===== src/rtl/ws2812_pkg.sv =====
// Shared state encoding and default timing constants for the WS2812 serial transmitter.
// Timing defaults assume a 48 MHz clk_sb (1.25 us bit, 60 us end-of-frame latch).
package ws2812_pkg;

    localparam int BIT_CYC   = 60;
    localparam int T0H_CYC   = 19;
    localparam int T1H_CYC   = 38;
    localparam int RESET_CYC = 2880;
    localparam int PRIME_CYC = 4;

    typedef enum logic [1:0] {
        IDLE  = 2'd0,
        PRIME = 2'd1,
        SEND  = 2'd2,
        LATCH = 2'd3
    } state_e;

    function automatic int max3(input int a, input int b, input int c);
        int m;
        m = (a > b) ? a : b;
        return (m > c) ? m : c;
    endfunction

endpackage


===== src/rtl/ws2812_tx_if.sv =====
// Pixel-feeder handshake and serial output bundle of the WS2812 transmitter.
// The feeder side is the master; the transmitter is the slave.
interface ws2812_tx_if;

    logic        send_leds_n;
    logic [23:0] rgb_data_in;
    logic        ws2812_next_led;
    logic        ws2812_dout;
    logic        busy;

    modport master (
        output send_leds_n,
        output rgb_data_in,
        input  ws2812_next_led,
        input  ws2812_dout,
        input  busy
    );

    modport slave (
        input  send_leds_n,
        input  rgb_data_in,
        output ws2812_next_led,
        output ws2812_dout,
        output busy
    );

endinterface


===== src/rtl/ws2812_bit_timer.sv =====
// Decodes the shared cycle counter into the high/low window of the current bit and the
// end-of-bit strobe. Illegal T0H/T1H/BIT orderings are rejected at elaboration.
module ws2812_bit_timer #(
    parameter int BIT_CYC = ws2812_pkg::BIT_CYC,
    parameter int T0H_CYC = ws2812_pkg::T0H_CYC,
    parameter int T1H_CYC = ws2812_pkg::T1H_CYC,
    parameter int CNT_W   = 6
) (
    input  logic             en,
    input  logic [CNT_W-1:0] cnt,
    input  logic             bit_val,
    output logic             high,
    output logic             bit_done
);

    localparam logic [CNT_W-1:0] BIT_LAST = CNT_W'(BIT_CYC - 1);
    localparam logic [CNT_W-1:0] T0H      = CNT_W'(T0H_CYC);
    localparam logic [CNT_W-1:0] T1H      = CNT_W'(T1H_CYC);

    if (!((T0H_CYC < T1H_CYC) && (T1H_CYC < BIT_CYC))) begin : g_bad_timing
        $error("ws2812_bit_timer: need T0H_CYC < T1H_CYC < BIT_CYC");
    end

    always_comb begin
        high     = en && (cnt < (bit_val ? T1H : T0H));
        bit_done = en && (cnt == BIT_LAST);
    end

endmodule


===== src/rtl/ws2812_tx.sv =====
// WS2812 serial transmitter: session FSM, 24-bit MSB-first shift register and pixel handshake.
// Define WS2812_TX_INVERT_EN to invert ws2812_dout (idle level 1) for an inverting level shifter.
module ws2812_tx #(
    parameter int BIT_CYC   = ws2812_pkg::BIT_CYC,
    parameter int T0H_CYC   = ws2812_pkg::T0H_CYC,
    parameter int T1H_CYC   = ws2812_pkg::T1H_CYC,
    parameter int RESET_CYC = ws2812_pkg::RESET_CYC,
    parameter int PRIME_CYC = ws2812_pkg::PRIME_CYC
) (
    input  logic        clk_sb,
    input  logic        reset,
    ws2812_tx_if.slave  bus
);

    import ws2812_pkg::*;

    localparam int CNT_MAX = max3(BIT_CYC, RESET_CYC, PRIME_CYC);
    localparam int CNT_W   = (CNT_MAX > 2) ? $clog2(CNT_MAX) : 1;

    localparam logic [CNT_W-1:0] PRIME_LAST = CNT_W'(PRIME_CYC - 1);
    localparam logic [CNT_W-1:0] LATCH_LAST = CNT_W'(RESET_CYC - 1);

`ifdef WS2812_TX_INVERT_EN
    localparam logic DOUT_IDLE = 1'b1;
`else
    localparam logic DOUT_IDLE = 1'b0;
`endif

    // A one-cycle PRIME would put the start and load pulses back to back.
    if (PRIME_CYC < 2) begin : g_bad_prime
        $error("ws2812_tx: PRIME_CYC must be at least 2");
    end

    state_e           state_q, state_d;
    logic [CNT_W-1:0] cnt_q, cnt_d;
    logic [23:0]      sr_q, sr_d;
    logic [4:0]       bit_idx_q, bit_idx_d;
    logic             next_led_q, next_led_d;

    logic send_active;
    logic bit_high;
    logic bit_done;

    assign send_active = (state_q == SEND);

    ws2812_bit_timer #(
        .BIT_CYC (BIT_CYC),
        .T0H_CYC (T0H_CYC),
        .T1H_CYC (T1H_CYC),
        .CNT_W   (CNT_W)
    ) u_bit_timer (
        .en       (send_active),
        .cnt      (cnt_q),
        .bit_val  (sr_q[23]),
        .high     (bit_high),
        .bit_done (bit_done)
    );

    always_comb begin
        // NOTE: every output of this block gets a default first, so no path can infer a latch.
        state_d    = state_q;
        cnt_d      = cnt_q;
        sr_d       = sr_q;
        bit_idx_d  = bit_idx_q;
        next_led_d = 1'b0;

        unique case (state_q)
            IDLE: begin
                if (!bus.send_leds_n) begin
                    state_d    = PRIME;
                    cnt_d      = '0;
                    next_led_d = 1'b1;
                end
            end
            PRIME: begin
                if (cnt_q == PRIME_LAST) begin
                    state_d    = SEND;
                    cnt_d      = '0;
                    sr_d       = bus.rgb_data_in;
                    bit_idx_d  = 5'd23;
                    next_led_d = 1'b1;
                end else begin
                    cnt_d = cnt_q + 1'b1;
                end
            end
            SEND: begin
                if (bit_done) begin
                    cnt_d = '0;
                    if (bit_idx_q == 5'd0) begin
                        // Pixel boundary: the request level is only looked at here.
                        if (!bus.send_leds_n) begin
                            sr_d       = bus.rgb_data_in;
                            bit_idx_d  = 5'd23;
                            next_led_d = 1'b1;
                        end else begin
                            state_d = LATCH;
                        end
                    end else begin
                        sr_d      = {sr_q[22:0], 1'b0};
                        bit_idx_d = bit_idx_q - 5'd1;
                    end
                end else begin
                    cnt_d = cnt_q + 1'b1;
                end
            end
            LATCH: begin
                if (cnt_q == LATCH_LAST) begin
                    state_d = IDLE;
                    cnt_d   = '0;
                end else begin
                    cnt_d = cnt_q + 1'b1;
                end
            end
            default: state_d = IDLE;
        endcase
    end

    always_ff @(posedge clk_sb or posedge reset) begin
        if (reset) begin
            state_q    <= IDLE;
            cnt_q      <= '0;
            sr_q       <= '0;
            bit_idx_q  <= '0;
            next_led_q <= 1'b0;
        end else begin
            // NOTE: non-blocking assignments so every flop samples the pre-edge values.
            state_q    <= state_d;
            cnt_q      <= cnt_d;
            sr_q       <= sr_d;
            bit_idx_q  <= bit_idx_d;
            next_led_q <= next_led_d;
        end
    end

    assign bus.ws2812_dout     = bit_high ^ DOUT_IDLE;
    assign bus.ws2812_next_led = next_led_q;
    assign bus.busy            = (state_q != IDLE);

endmodule


===== src/flat_wrapper.sv =====
// flat-port wrapper written by rule: the top's interface ports become plain ports
module ws2812_tx_flat import ws2812_pkg::*;
#(
    parameter int BIT_CYC   = ws2812_pkg::BIT_CYC,
    parameter int T0H_CYC   = ws2812_pkg::T0H_CYC,
    parameter int T1H_CYC   = ws2812_pkg::T1H_CYC,
    parameter int RESET_CYC = ws2812_pkg::RESET_CYC,
    parameter int PRIME_CYC = ws2812_pkg::PRIME_CYC
)
  (clk_sb, reset, bus_send_leds_n, bus_rgb_data_in, bus_ws2812_next_led, bus_ws2812_dout, bus_busy);
  ws2812_tx_if bus_i ();
  input  logic clk_sb;
  input  logic reset;
  input wire logic [$bits(bus_i.send_leds_n)-1:0] bus_send_leds_n;
  input wire logic [$bits(bus_i.rgb_data_in)-1:0] bus_rgb_data_in;
  output wire logic [$bits(bus_i.ws2812_next_led)-1:0] bus_ws2812_next_led;
  output wire logic [$bits(bus_i.ws2812_dout)-1:0] bus_ws2812_dout;
  output wire logic [$bits(bus_i.busy)-1:0] bus_busy;
  assign bus_i.send_leds_n = bus_send_leds_n;
  assign bus_i.rgb_data_in = bus_rgb_data_in;
  assign bus_ws2812_next_led = bus_i.ws2812_next_led;
  assign bus_ws2812_dout = bus_i.ws2812_dout;
  assign bus_busy = bus_i.busy;
  ws2812_tx #(.BIT_CYC(BIT_CYC), .T0H_CYC(T0H_CYC), .T1H_CYC(T1H_CYC), .RESET_CYC(RESET_CYC), .PRIME_CYC(PRIME_CYC)) u_core (.clk_sb(clk_sb), .reset(reset), .bus(bus_i));
endmodule

===== config.mk =====
export PLATFORM = ihp-sg13g2
export DESIGN_NAME = ws2812_tx_flat
export DESIGN_NICKNAME = d
export VERILOG_FILES = /design/src/rtl/ws2812_pkg.sv /design/src/rtl/ws2812_tx_if.sv /design/src/rtl/ws2812_bit_timer.sv /design/src/rtl/ws2812_tx.sv /design/src/flat_wrapper.sv
export SDC_FILE = /design/constraint.sdc
export NUM_CORES = 1
export LEC_CHECK = 0
export BUFFER_PORTS_ARGS = -buffer_cell sg13g2_buf_1
export CORE_ASPECT_RATIO = 0.75
export CORE_UTILIZATION = 52
export CTS_CLUSTER_SIZE = 6
export DETAILED_ROUTE_END_ITERATION = 8
export GPL_ROUTABILITY_DRIVEN = 0
export PLACE_DENSITY = 0.84
export REMOVE_ABC_BUFFERS = 1
export SYNTH_ARGS = -nofsm -noshare
export SYNTH_HDL_FRONTEND = slang
export SYNTH_SLANG_ARGS = --single-unit

===== constraint.sdc =====
create_clock -name clk_sb -period 1.3 [get_ports clk_sb]
set_clock_uncertainty 0.15 [all_clocks]
set_input_delay 0.195 -clock clk_sb [delete_from_list [all_inputs] [get_ports clk_sb]]
set_output_delay 0.195 -clock clk_sb [all_outputs]
set_load 0.02 [all_outputs]

==> results of run 1 <==
==> through the flow <==
stage                     setup TNS [ns]  std cells
final                              -6.94        376
after CTS                          -2.52        361
after global placement            -0.830        328
after detailed placement           -4.24        329
after floorplan                   -19.03        227
after global routing               -9.23        376
==> worst max-delay path, stage by stage (launching register included) <==
cell and delay (ns):
dfrbpq_1 0.20, or4_1 0.24, o21ai_1 0.21, buf_8 0.15, buf_16 0.08, buf_8 0.08, mux2_1 0.18, mux2_1 0.14
==> path summary, 6_finish.rpt <==
check | endpoint | slack, ns
setup / recovery | u_core.sr_q[7]$_DFFE_PP0P_ | -0.24
hold / removal | u_core.sr_q[0]$_DFFE_PP0P_ | 0.03
max in group asynchronous | u_core.cnt_q[5]$_DFFE_PP0P_ | 0.52
setup reg to reg | u_core.sr_q[7]$_DFFE_PP0P_ | -0.24
min in group asynchronous | u_core.bus.ws2812_next_led$_DFF_PP0_ | 0.17
hold reg to reg | u_core.sr_q[4]$_DFFE_PP0P_ | 0.17
==> state kept, by name (all words and copies together) (netlist names) <==
name                        cells
u_core.bit_idx_q                5
u_core.state_q                  2
u_core.sr_q                    24
u_core.bus.ws2812_next_led      1
u_core.cnt_q                   12
==> metal layers <==
| metal | up-vias | GRT usage [%] | wire, µm |
|---|---|---|---|
| Metal4 | 14 | 1.35 | 1930 |
| Metal3 | 262 | 12.2 | 4690 |
| Metal5 | - | 0.290 | 66 |
| Metal1 | 1161 | - | - |
| Metal2 | 1232 | 23.7 | 5640 |
==> where the power goes <==
| part | switching (W) | total, W | internal (W) |
|---|---|---|---|
| registers | 0.000270 | 0.00281 | 0.00254 |
| clock network | 0.000310 | 0.000574 | 0.000264 |
| logic | 0.000825 | 0.00188 | 0.00106 |
==> cells by family (layout without fill, tap and decap cells) <==
| logic type | after synthesis | in the layout | synth area share [%] |
|---|---|---|---|
| AO/OA/AOI/OAI | 33 | 33 | 7.31 |
| multiplexers | 46 | 46 | 19.0 |
| buffers and inverters | 22 | 162 | 4.05 |
| XOR/XNOR | 5 | 5 | 1.65 |
| AND/OR/NAND/NOR | 86 | 86 | 18.9 |
| flip-flops | 44 | 44 | 49.1 |
==> timing repair <==
item                       CTS  global route
resized for setup           39            26
hold buffers                 0             0
pin swaps                   19            15
setup buffers               19            16
setup endpoints to repair   42            44
==> cell type report <==
| class | instances | area (µm²) |
|---|---|---|
| sequential | 44 | 2160 |
| multi-input combinational | 170 | 2140 |
| fill | 269 | 1950 |
| timing repair buffer | 136 | 1510 |
| clock buffer | 9 | 131 |
| inverter | 13 | 72.6 |
| clock inverter | 4 | 21.8 |
==> cell usage in the layout (no fill, tap or decap), types with 3 or more instances in the layout <==
master and count:
o21ai_1 15, mux2_1 46, xor2_1 3, nor3_2 5
dfrbpq_2 4, nand4_1 7, a21oi_1 11, buf_16 5
nor4_2 4, nor4_1 3, buf_8 16, nor3_1 6
buf_4 14, nand2_2 3, nor2_1 11, dfrbpq_1 40
buf_1 91, nand3_1 9, nand3b_1 3, nand2b_1 3
nand2_1 14, inv_1 16, buf_2 19, nor2_2 5
==> metrics.cfg, run 1 <==
[outcome]
status = finished, violations left
violations = setup timing

[final_layout]
antennaDiodeCount = 0
layout-drive-gt1-share_pct = 21.5
fin_nets = 401
area_growth_pct = 37.4
fin_util_pct = 75.6
fin_area_um2 = 6030

[route]
ant_nets = 0
vias_per_cell = 7.10
dr.pass1.iters = 4
wirelength_mm = 12.3
wl_per_cell_um = 32.8
post-route-drc-count = 0
drt_iter0_drc = 299
vias = 2669

[timing]
rsz0062_at_grt = yes
relSlewSlack_pct = 82.5
drv_fanout = 0
period_minus_slack_ns = 1.54
setup_viol = 43
fmax_mhz = 648
holdWs_ns = 0.0257
maxSlewViolCount = 0
setup_slack_ns = -0.244
finalHoldViolCount = 0
tightestPinTransition_ns = 0.438
period_share_pct = 119

[critical_path]
crit_start = u_core.bit_idx_q[3]$_DFFE_PP0P_
arrival_ns = 1.50
required_ns = 1.26
reg2reg_from = u_core.bit_idx_q[3]$_DFFE_PP0P_
critPathCaptureType = register
startpoint_type = register
critPathMaxFanout = 7
rr_worst_depth = 7
path_class = register to register

[worst_hold_path]
hold_class = primary input to register
whs_path_depth = 3
worstHoldStart = bus_rgb_data_in[0]

[floorplan]
boundaryPins = 30
die_x_um = 141
start_util_pct = 55.0
die_y_um = 115
coreArea_um2 = 7980
rows = 20
tap_cells = 0
die_area_um2 = 16200

[cts]
cts.clk_slew.worst_paths_ns = 0.05
clockBufferDepth = 2
cts_tree = built
cts_htree_levels = 3
cts_root_buf = buf_4
cts_made_buffers = 9
clk_latency_ns = 0.23
clock-sinks = 44

[power_and_ir_drop]
ir_worst_vdd_v = 0.00789
power_w = 0.00526
p_per_area_nw_per_um2 = 873
power_leakage_nw = 184

[flow_run]
cap_viol_max_count = 0

[placement]
post_dp_cell_area_um2 = 5180
dp_hpwl_mm = 6.52
pre_cts_ws_ns = -0.276
portBuffers = 29

[global_routing]
grt_max_degree = 9
grt-ovfl-total = 0
grt_pass1_vias = 2444
grtUsageTotal_pct = 8.94
antenna_found_initial = 0
grt_pass1_wl_mm = 15.9

[synth]
ys_types = 36
synth_area_per_cell_um2 = 18.6
synth_cells = 236
synth_seq_cells = 44
synth_top_cell_by_area = dfrbpq_1
yosysWarnings = 1
ys.flop_type = dfrbpq_1
synthTopCellsByCount = 46 x mux2_1, 44 x dfrbpq_1, 15 x nand2_1, 15 x nor2_1, 15 x o21ai_1
synth_seq_area_share_pct = 49.1
synth_area_um2 = 4390
yosys-top-cells-area = dfrbpq_1 49%, mux2_1 19%, o21ai_1 3.1%
synth_top_area_share_pct = 49.1
yosysMostFrequentCell = mux2_1

Note: power is estimated with default switching activity, not from simulation.
==> run 2, diff against run 1 <==
ABC_AREA = 1   (was unset)
CORE_UTILIZATION = 53   (was 52)
PLACE_DENSITY = 0.85   (was 0.84)
==> run 2 against run 1 <==
The flow still finishes with violations (setup timing); hold slack better by 0.046 ns; clock power is 0.7% lower; fmax is 9.9% higher; first-iteration DRC count is 42% lower; critical path depth is 4 higher; synthesized cell count up 48%; final cell count up 22%; total power shrank 54%; register-to-register slack better by 0.14 ns; critical endpoint is now u_core.sr_q[2]$_DFFE_PP0P_; largest cell class is now multi-input gates.
==> metrics.cfg, run 2 <==
[timing]
drv_fanout = 0
fmax_mhz = 712
maxSlewViolCount = 0
setup_slack_ns = -0.105
rsz0062_at_grt = yes
period_share_pct = 108
holdWs_ns = 0.0713
period_minus_slack_ns = 1.41
tightestPinTransition_ns = 0.225
relSlewSlack_pct = 91.0
finalHoldViolCount = 0
setup_viol = 34

[critical_path]
arrival_ns = 1.36
cpMostUsedCell = nand2_2
cpPeakStageDelay_ns = 0.20
critPathCaptureType = register
required_ns = 1.26
reg2reg_slack_ns = -0.11
crit_chain = nand2_2 -> inv_2 -> nand2_2 -> nor2_2 -> nand2_2 -> nand2_2 -> nand2_2 -> inv_4 -> buf_1 -> nand3_1 -> nand2_1
path_class = register to register
startpoint_type = register
crit_slowest_cell = dfrbpq_1
critPathMaxFanout = 6

[floorplan]
die_area_um2 = 16600
die_y_um = 116
rows = 21
boundaryPins = 30
tap_cells = 0
start_util_pct = 54.5
die_x_um = 143
coreArea_um2 = 8530

[cts]
cts_htree_levels = 3
ctsHoldBuffers = 0
clk_latency_ns = 0.23
cts_root_buf = buf_4
cts_made_buffers = 9
clockBufferDepth = 2
clock-sinks = 44
cts_tree = built
cts.clk_slew.worst_paths_ns = 0.05

[outcome]
status = finished, violations left
violations = setup timing

[placement]
dp_hpwl_mm = 6.75
portBuffers = 29
pre_cts_ws_ns = -0.0849
dp_cells = 428

[power_and_ir_drop]
p_per_area_nw_per_um2 = 409
ir_worst_vdd_v = 0.00383
power_w = 0.00242
power_leakage_nw = 206

[route]
drt_iter0_drc = 174
topRoutingLayerUsed = Metal5
vias_per_cell = 5.81
vias = 2662
metal2Wirelength_mm = 5.35
route.metal4.wl_um = 766
post-route-drc-count = 0
wirelength_mm = 9.91
dr.pass1.iters = 4
wl_metal3_mm = 3.79
wl_per_cell_um = 21.6
ant_nets = 0

[synth]
synthTopCellsByCount = 101 x nand2_1, 46 x inv_1, 44 x dfrbpq_1
synth_top_cell_by_area = dfrbpq_1
synth_area_per_cell_um2 = 13.3
synth_top_area_share_pct = 46.3
synth_seq_area_share_pct = 46.3
yosysMostFrequentCell = nand2_1
synth_area_um2 = 4660
synth_seq_cells = 44
synth_cells = 349
yosys-top-cells-area = dfrbpq_1 46%, nand2_1 16%, nand3_1 8.4%
ys_types = 24
ys.flop_type = dfrbpq_1
yosysWarnings = 1

[final_layout]
antennaDiodeCount = 0
final_cell_mix = 77 x buf_1, 59 x nand2_1, 58 x nand2_2, 46 x inv_1, 43 x nand3_1
seqCellArea_um2 = 2160
area_growth_pct = 27.4
fin_util_pct = 69.5
top_regs = u_core.sr_q x24, u_core.cnt_q x12, u_core.bit_idx_q x5
largest_reg_flops = 24
fin_nets = 483
layout-drive-gt1-share_pct = 26.9
multi_input_area_um2 = 2270
fillers = 397
layoutNonFillerInstCount = 458
largest-register = u_core.sr_q
final_common_cell = buf_1

[global_routing]
grtUsageTotal_pct = 7.45
grt_max_degree = 9
grt-ovfl-total = 0
grt_pass1_wl_mm = 14.6
antenna_found_initial = 0
grt_pass1_vias = 2541

[flow_run]
cap_viol_max_count = 0

[worst_hold_path]
hold_class = primary input to register

run 2: cell count changes after synthesis, moves of 3 or more:
cell and delta:
nor4_1 -6, nand4_1 -6, nand3_1 +34, nand2_1 +86, xor2_1 -3, nor2_1 +3
inv_1 +33, o21ai_1 +19, mux2_1 -46, nor3_1 -4, nand2_2 +14, a21oi_1 -5
run 2: per-layer routing:
| metal | GRT usage (%) | vias up |
|---|---|---|
| Metal1 | - | 1356 |
| Metal2 | 19.1 | 1155 |
| Metal3 | 11.4 | 149 |
| Metal4 | 0 | 2 |
| Metal5 | 0 | - |
run 2: worst max-delay path, delay by kind of cell, from the launching register on:
kind | cells | cell delay, ns
simple gates | 8 | 0.70
buf+inv | 3 | 0.24
flops | 1 | 0.20
run 2: final timing paths:
path,startpoint,endpoint,depth (start not counted)
min reg2reg,u_core.sr_q[3]$_DFFE_PP0P_,u_core.sr_q[3]$_DFFE_PP0P_,2
min in group asynchronous,reset,u_core.cnt_q[4]$_DFFE_PP0P_,2
min,bus_rgb_data_in[14],u_core.sr_q[14]$_DFFE_PP0P_,5
max reg2reg,u_core.cnt_q[1]$_DFFE_PP0P_,u_core.sr_q[2]$_DFFE_PP0P_,11
max,u_core.cnt_q[1]$_DFFE_PP0P_,u_core.sr_q[2]$_DFFE_PP0P_,11
max in group asynchronous,reset,u_core.sr_q[6]$_DFFE_PP0P_,4
run 2: stage by stage:
stage / instance area [µm²] / TNS, ns
final: 5930 / -2.40
after global routing: 5930 / -4.82
after CTS: 5660 / -0.223
after detailed placement: 5340 / -1.28
after global placement: 5340 / -0.00328
after floorplan: 4490 / -12.99
run 2: kinds of logic (layout without fill, tap and decap cells):
kind of cell | Yosys count | after routing | share of synthesized area, %
simple gates | 196 | 196 | 34.5
xor+xnor | 3 | 3 | 0.935
buf+inv | 61 | 170 | 9.20
flops | 44 | 44 | 46.3
compound gates | 45 | 45 | 9.04
run 2: timing repair:
| action | 4_1_cts | 5_1_grt |
|---|---|---|
| resized for setup | 24 | 55 |
| pin swaps | 9 | 19 |
| setup buffers | 11 | 12 |
| setup endpoints to repair | 37 | 39 |
run 2: power breakdown:
group	internal [W]	switching (W)
Clock	0.000264	0.000306
Combinational	0.0000281	0.0000411
Sequential	0.00178	0
Total	0.00208	0.000347
run 2: layout make-up:
cell class,instances,share of cell area (%)
timing repair buffer,110,18.1
clock inverter,4,0.367
clock buffer,9,2.20
inverter,47,4.53
sequential,44,36.5
multi-input combinational,244,38.3
==> run 3, diff against run 2 <==
BUFFER_PORTS_ARGS = -buffer_cell sg13g2_buf_4   (was -buffer_cell sg13g2_buf_1)
CAP_MARGIN = 25   (was unset)
==> run 3 against run 2 <==
The flow still finishes with violations (setup timing); register-to-register slack gained 0.02 ns; non-clock buffer count shrank 2; fmax grew 1.8%; via count shrank 4.2%; die area is the same; sequential share of layout area shrank 1.0 points; sequential cell count is the same; clock power shrank 2%; total power grew 0.54%; combinational power grew 31%; hold slack lost 0.0082 ns; largest cell class unchanged.
==> metrics.cfg, run 3 (synthesis results as in run 2) <==
[route]
ant_nets = 0
vias_per_cell = 5.59
drt_iter0_drc = 150
dr.pass1.iters = 4
wl_per_cell_um = 19.6
post-route-drc-count = 0
wirelength_mm = 8.93
vias = 2551

[power_and_ir_drop]
p_clk_share_pct = 23.0
p_int_w = 0.00210
power_leakage_nw = 199
switchingPower_w = 0.000336
p_per_area_nw_per_um2 = 398
pwr-share-comb_pct = 3.7
switching_share_pct = 13.8
ir_worst_vdd_v = 0.00463
seq_power_share_pct = 73.3

[placement]
dp_hpwl_mm = 6.44
portBuffers = 29

[timing]
relSlewSlack_pct = 90.2
finalHoldViolCount = 0
maxSlewViolCount = 0
holdWs_ns = 0.0631
period_minus_slack_ns = 1.38
period_share_pct = 106
drv_fanout = 0
fmax_mhz = 724
setup_slack_ns = -0.0803
tightestPinTransition_ns = 0.246
setup_viol = 31
rsz0062_at_grt = yes

[floorplan]
coreArea_um2 = 8530
rows = 21
die_y_um = 116
boundaryPins = 30
die_area_um2 = 16600
tap_cells = 0
die_x_um = 143
start_util_pct = 54.5

[critical_path]
arrival_ns = 1.35
r2r-end = u_core.sr_q[2]$_DFFE_PP0P_
critPathTopFamily = simple AND/OR/NAND/NOR gates
critPathMaxFanout = 8
startpoint_type = register
crit_chain = nand2_2 -> inv_1 -> nand2_1 -> nor2_2 -> nand2_2 -> nand2_2 -> nand2_2 -> inv_4 -> nand2_2 -> buf_8 -> nand2_2 -> nand2_2
critPathCaptureType = register
cpPeakStageDelay_ns = 0.20
cpMostUsedCell = nand2_2
rr_worst_depth = 12
required_ns = 1.27
path_class = register to register
reg2reg_from = u_core.cnt_q[1]$_DFFE_PP0P_
reg2reg_slack_ns = -0.08
crit_slowest_cell = dfrbpq_2
crit_buf_inv = 3

[cts]
clk_latency_ns = 0.23
clockBufferDepth = 2
clock-sinks = 44
cts_root_buf = buf_4
cts_htree_levels = 3
cts.clk_slew.worst_paths_ns = 0.05
cts_tree = built
cts_made_buffers = 9

[outcome]
status = finished, violations left
violations = setup timing

[worst_hold_path]
hold_class = primary input to register
worstHoldStart = bus_rgb_data_in[0]
worstHoldEndpoint = u_core.sr_q[0]$_DFFE_PP0P_
whs_path_depth = 4

[final_layout]
final_common_cell = nand2_2
fin_nets = 481
final_cell_mix = 62 x nand2_2, 55 x nand2_1, 54 x buf_1, 46 x inv_1, 43 x nand3_1
fin_util_pct = 71.7
antennaDiodeCount = 0
largest-register = u_core.sr_q
area_growth_pct = 31.4
top_regs = u_core.sr_q x24, u_core.cnt_q x12, u_core.bit_idx_q x5
largest_reg_flops = 24
layout-drive-gt1-share_pct = 33.1

[global_routing]
grtUsageTotal_pct = 7.31
grt-ovfl-total = 0
antenna_found_initial = 0
grt_max_degree = 9
grt_pass1_vias = 2470
grt_pass1_wl_mm = 14.2

[flow_run]
cap_viol_max_count = 0

run 3: worst register-to-register path, delay by kind of cell, from the launching register on:
family	cells	stage delay, ns
and+or+nand+nor	9	0.68
DFF	1	0.20
buffers and inverters	3	0.24
run 3: routing by layer:
metal   vias up  wire length, µm  GRT usage (%)
Metal4        0              337          0.215
Metal1     1347                -              -
Metal3       76             3640           11.2
Metal5        -                0              0
Metal2     1128             4950           18.6
run 3: final cells by class:
class                      instances  area (µm²)
clock buffer                       9         131
clock inverter                     4        21.8
fill                             379        2420
inverter                          47         272
multi-input combinational        244        2290
sequential                        44        2170
timing repair buffer             108        1240
run 3: worst max path at each step:
| stage | startpoint | to | slack (ns) | cells past startpoint |
|---|---|---|---|---|
| finish | u_core.cnt_q[1]$_DFFE_PP0P_ | u_core.sr_q[2]$_DFFE_PP0P_ | -0.08 | 12 |
| global route | u_core.cnt_q[9]$_DFFE_PP0P_ | u_core.sr_q[2]$_DFFE_PP0P_ | -0.16 | 11 |
| CTS | u_core.cnt_q[0]$_DFFE_PP0P_ | bus_ws2812_dout | -0.05 | 6 |
| detailed placement | u_core.bit_idx_q[1]$_DFFE_PP0P_ | u_core.sr_q[10]$_DFFE_PP0P_ | -0.04 | 11 |
| global placement | u_core.bit_idx_q[1]$_DFFE_PP0P_ | u_core.sr_q[1]$_DFFE_PP0P_ | 0.02 | 11 |
| floorplan | u_core.bit_idx_q[0]$_DFFE_PP0P_ | u_core.bit_idx_q[2]$_DFFE_PP0P_ | -0.42 | 9 |
run 3: repair_timing:
item | in CTS | in global routing
pin swaps | 10 | 9
setup buffers | 7 | 9
hold buffers | 0 | 0
gates resized for setup | 46 | 33
endpoints found under the setup margin | 28 | 39
run 3: metrics by stage:
step / instances / total power (W) / setup TNS, ns / instance area [µm²] / worst slack (ns)
after floorplan: 335 / 0.00184 / -12.99 / 4490 / -0.423
after global placement: 429 / 0.00190 / 0 / 5550 / 0.0216
after detailed placement: 429 / 0.00190 / -0.0400 / 5550 / -0.0387
after CTS: 448 / 0.00245 / -0.286 / 5930 / -0.0474
after global routing: 456 / 0.00251 / -4.80 / 6120 / -0.164
final: 456 / 0.00244 / -1.83 / 6120 / -0.0803
run 3: power by group through the flow:
stage	sequential, W	combinational (W)	clock (W)
final	0.00179	0.0000906	0.000560
after CTS	0.00178	0.0000906	0.000577
after floorplan	0.00181	0.0000312	0
after global placement	0.00181	0.0000887	0
after global routing	0.00178	0.0000993	0.000626
after detailed placement	0.00181	0.0000903	0
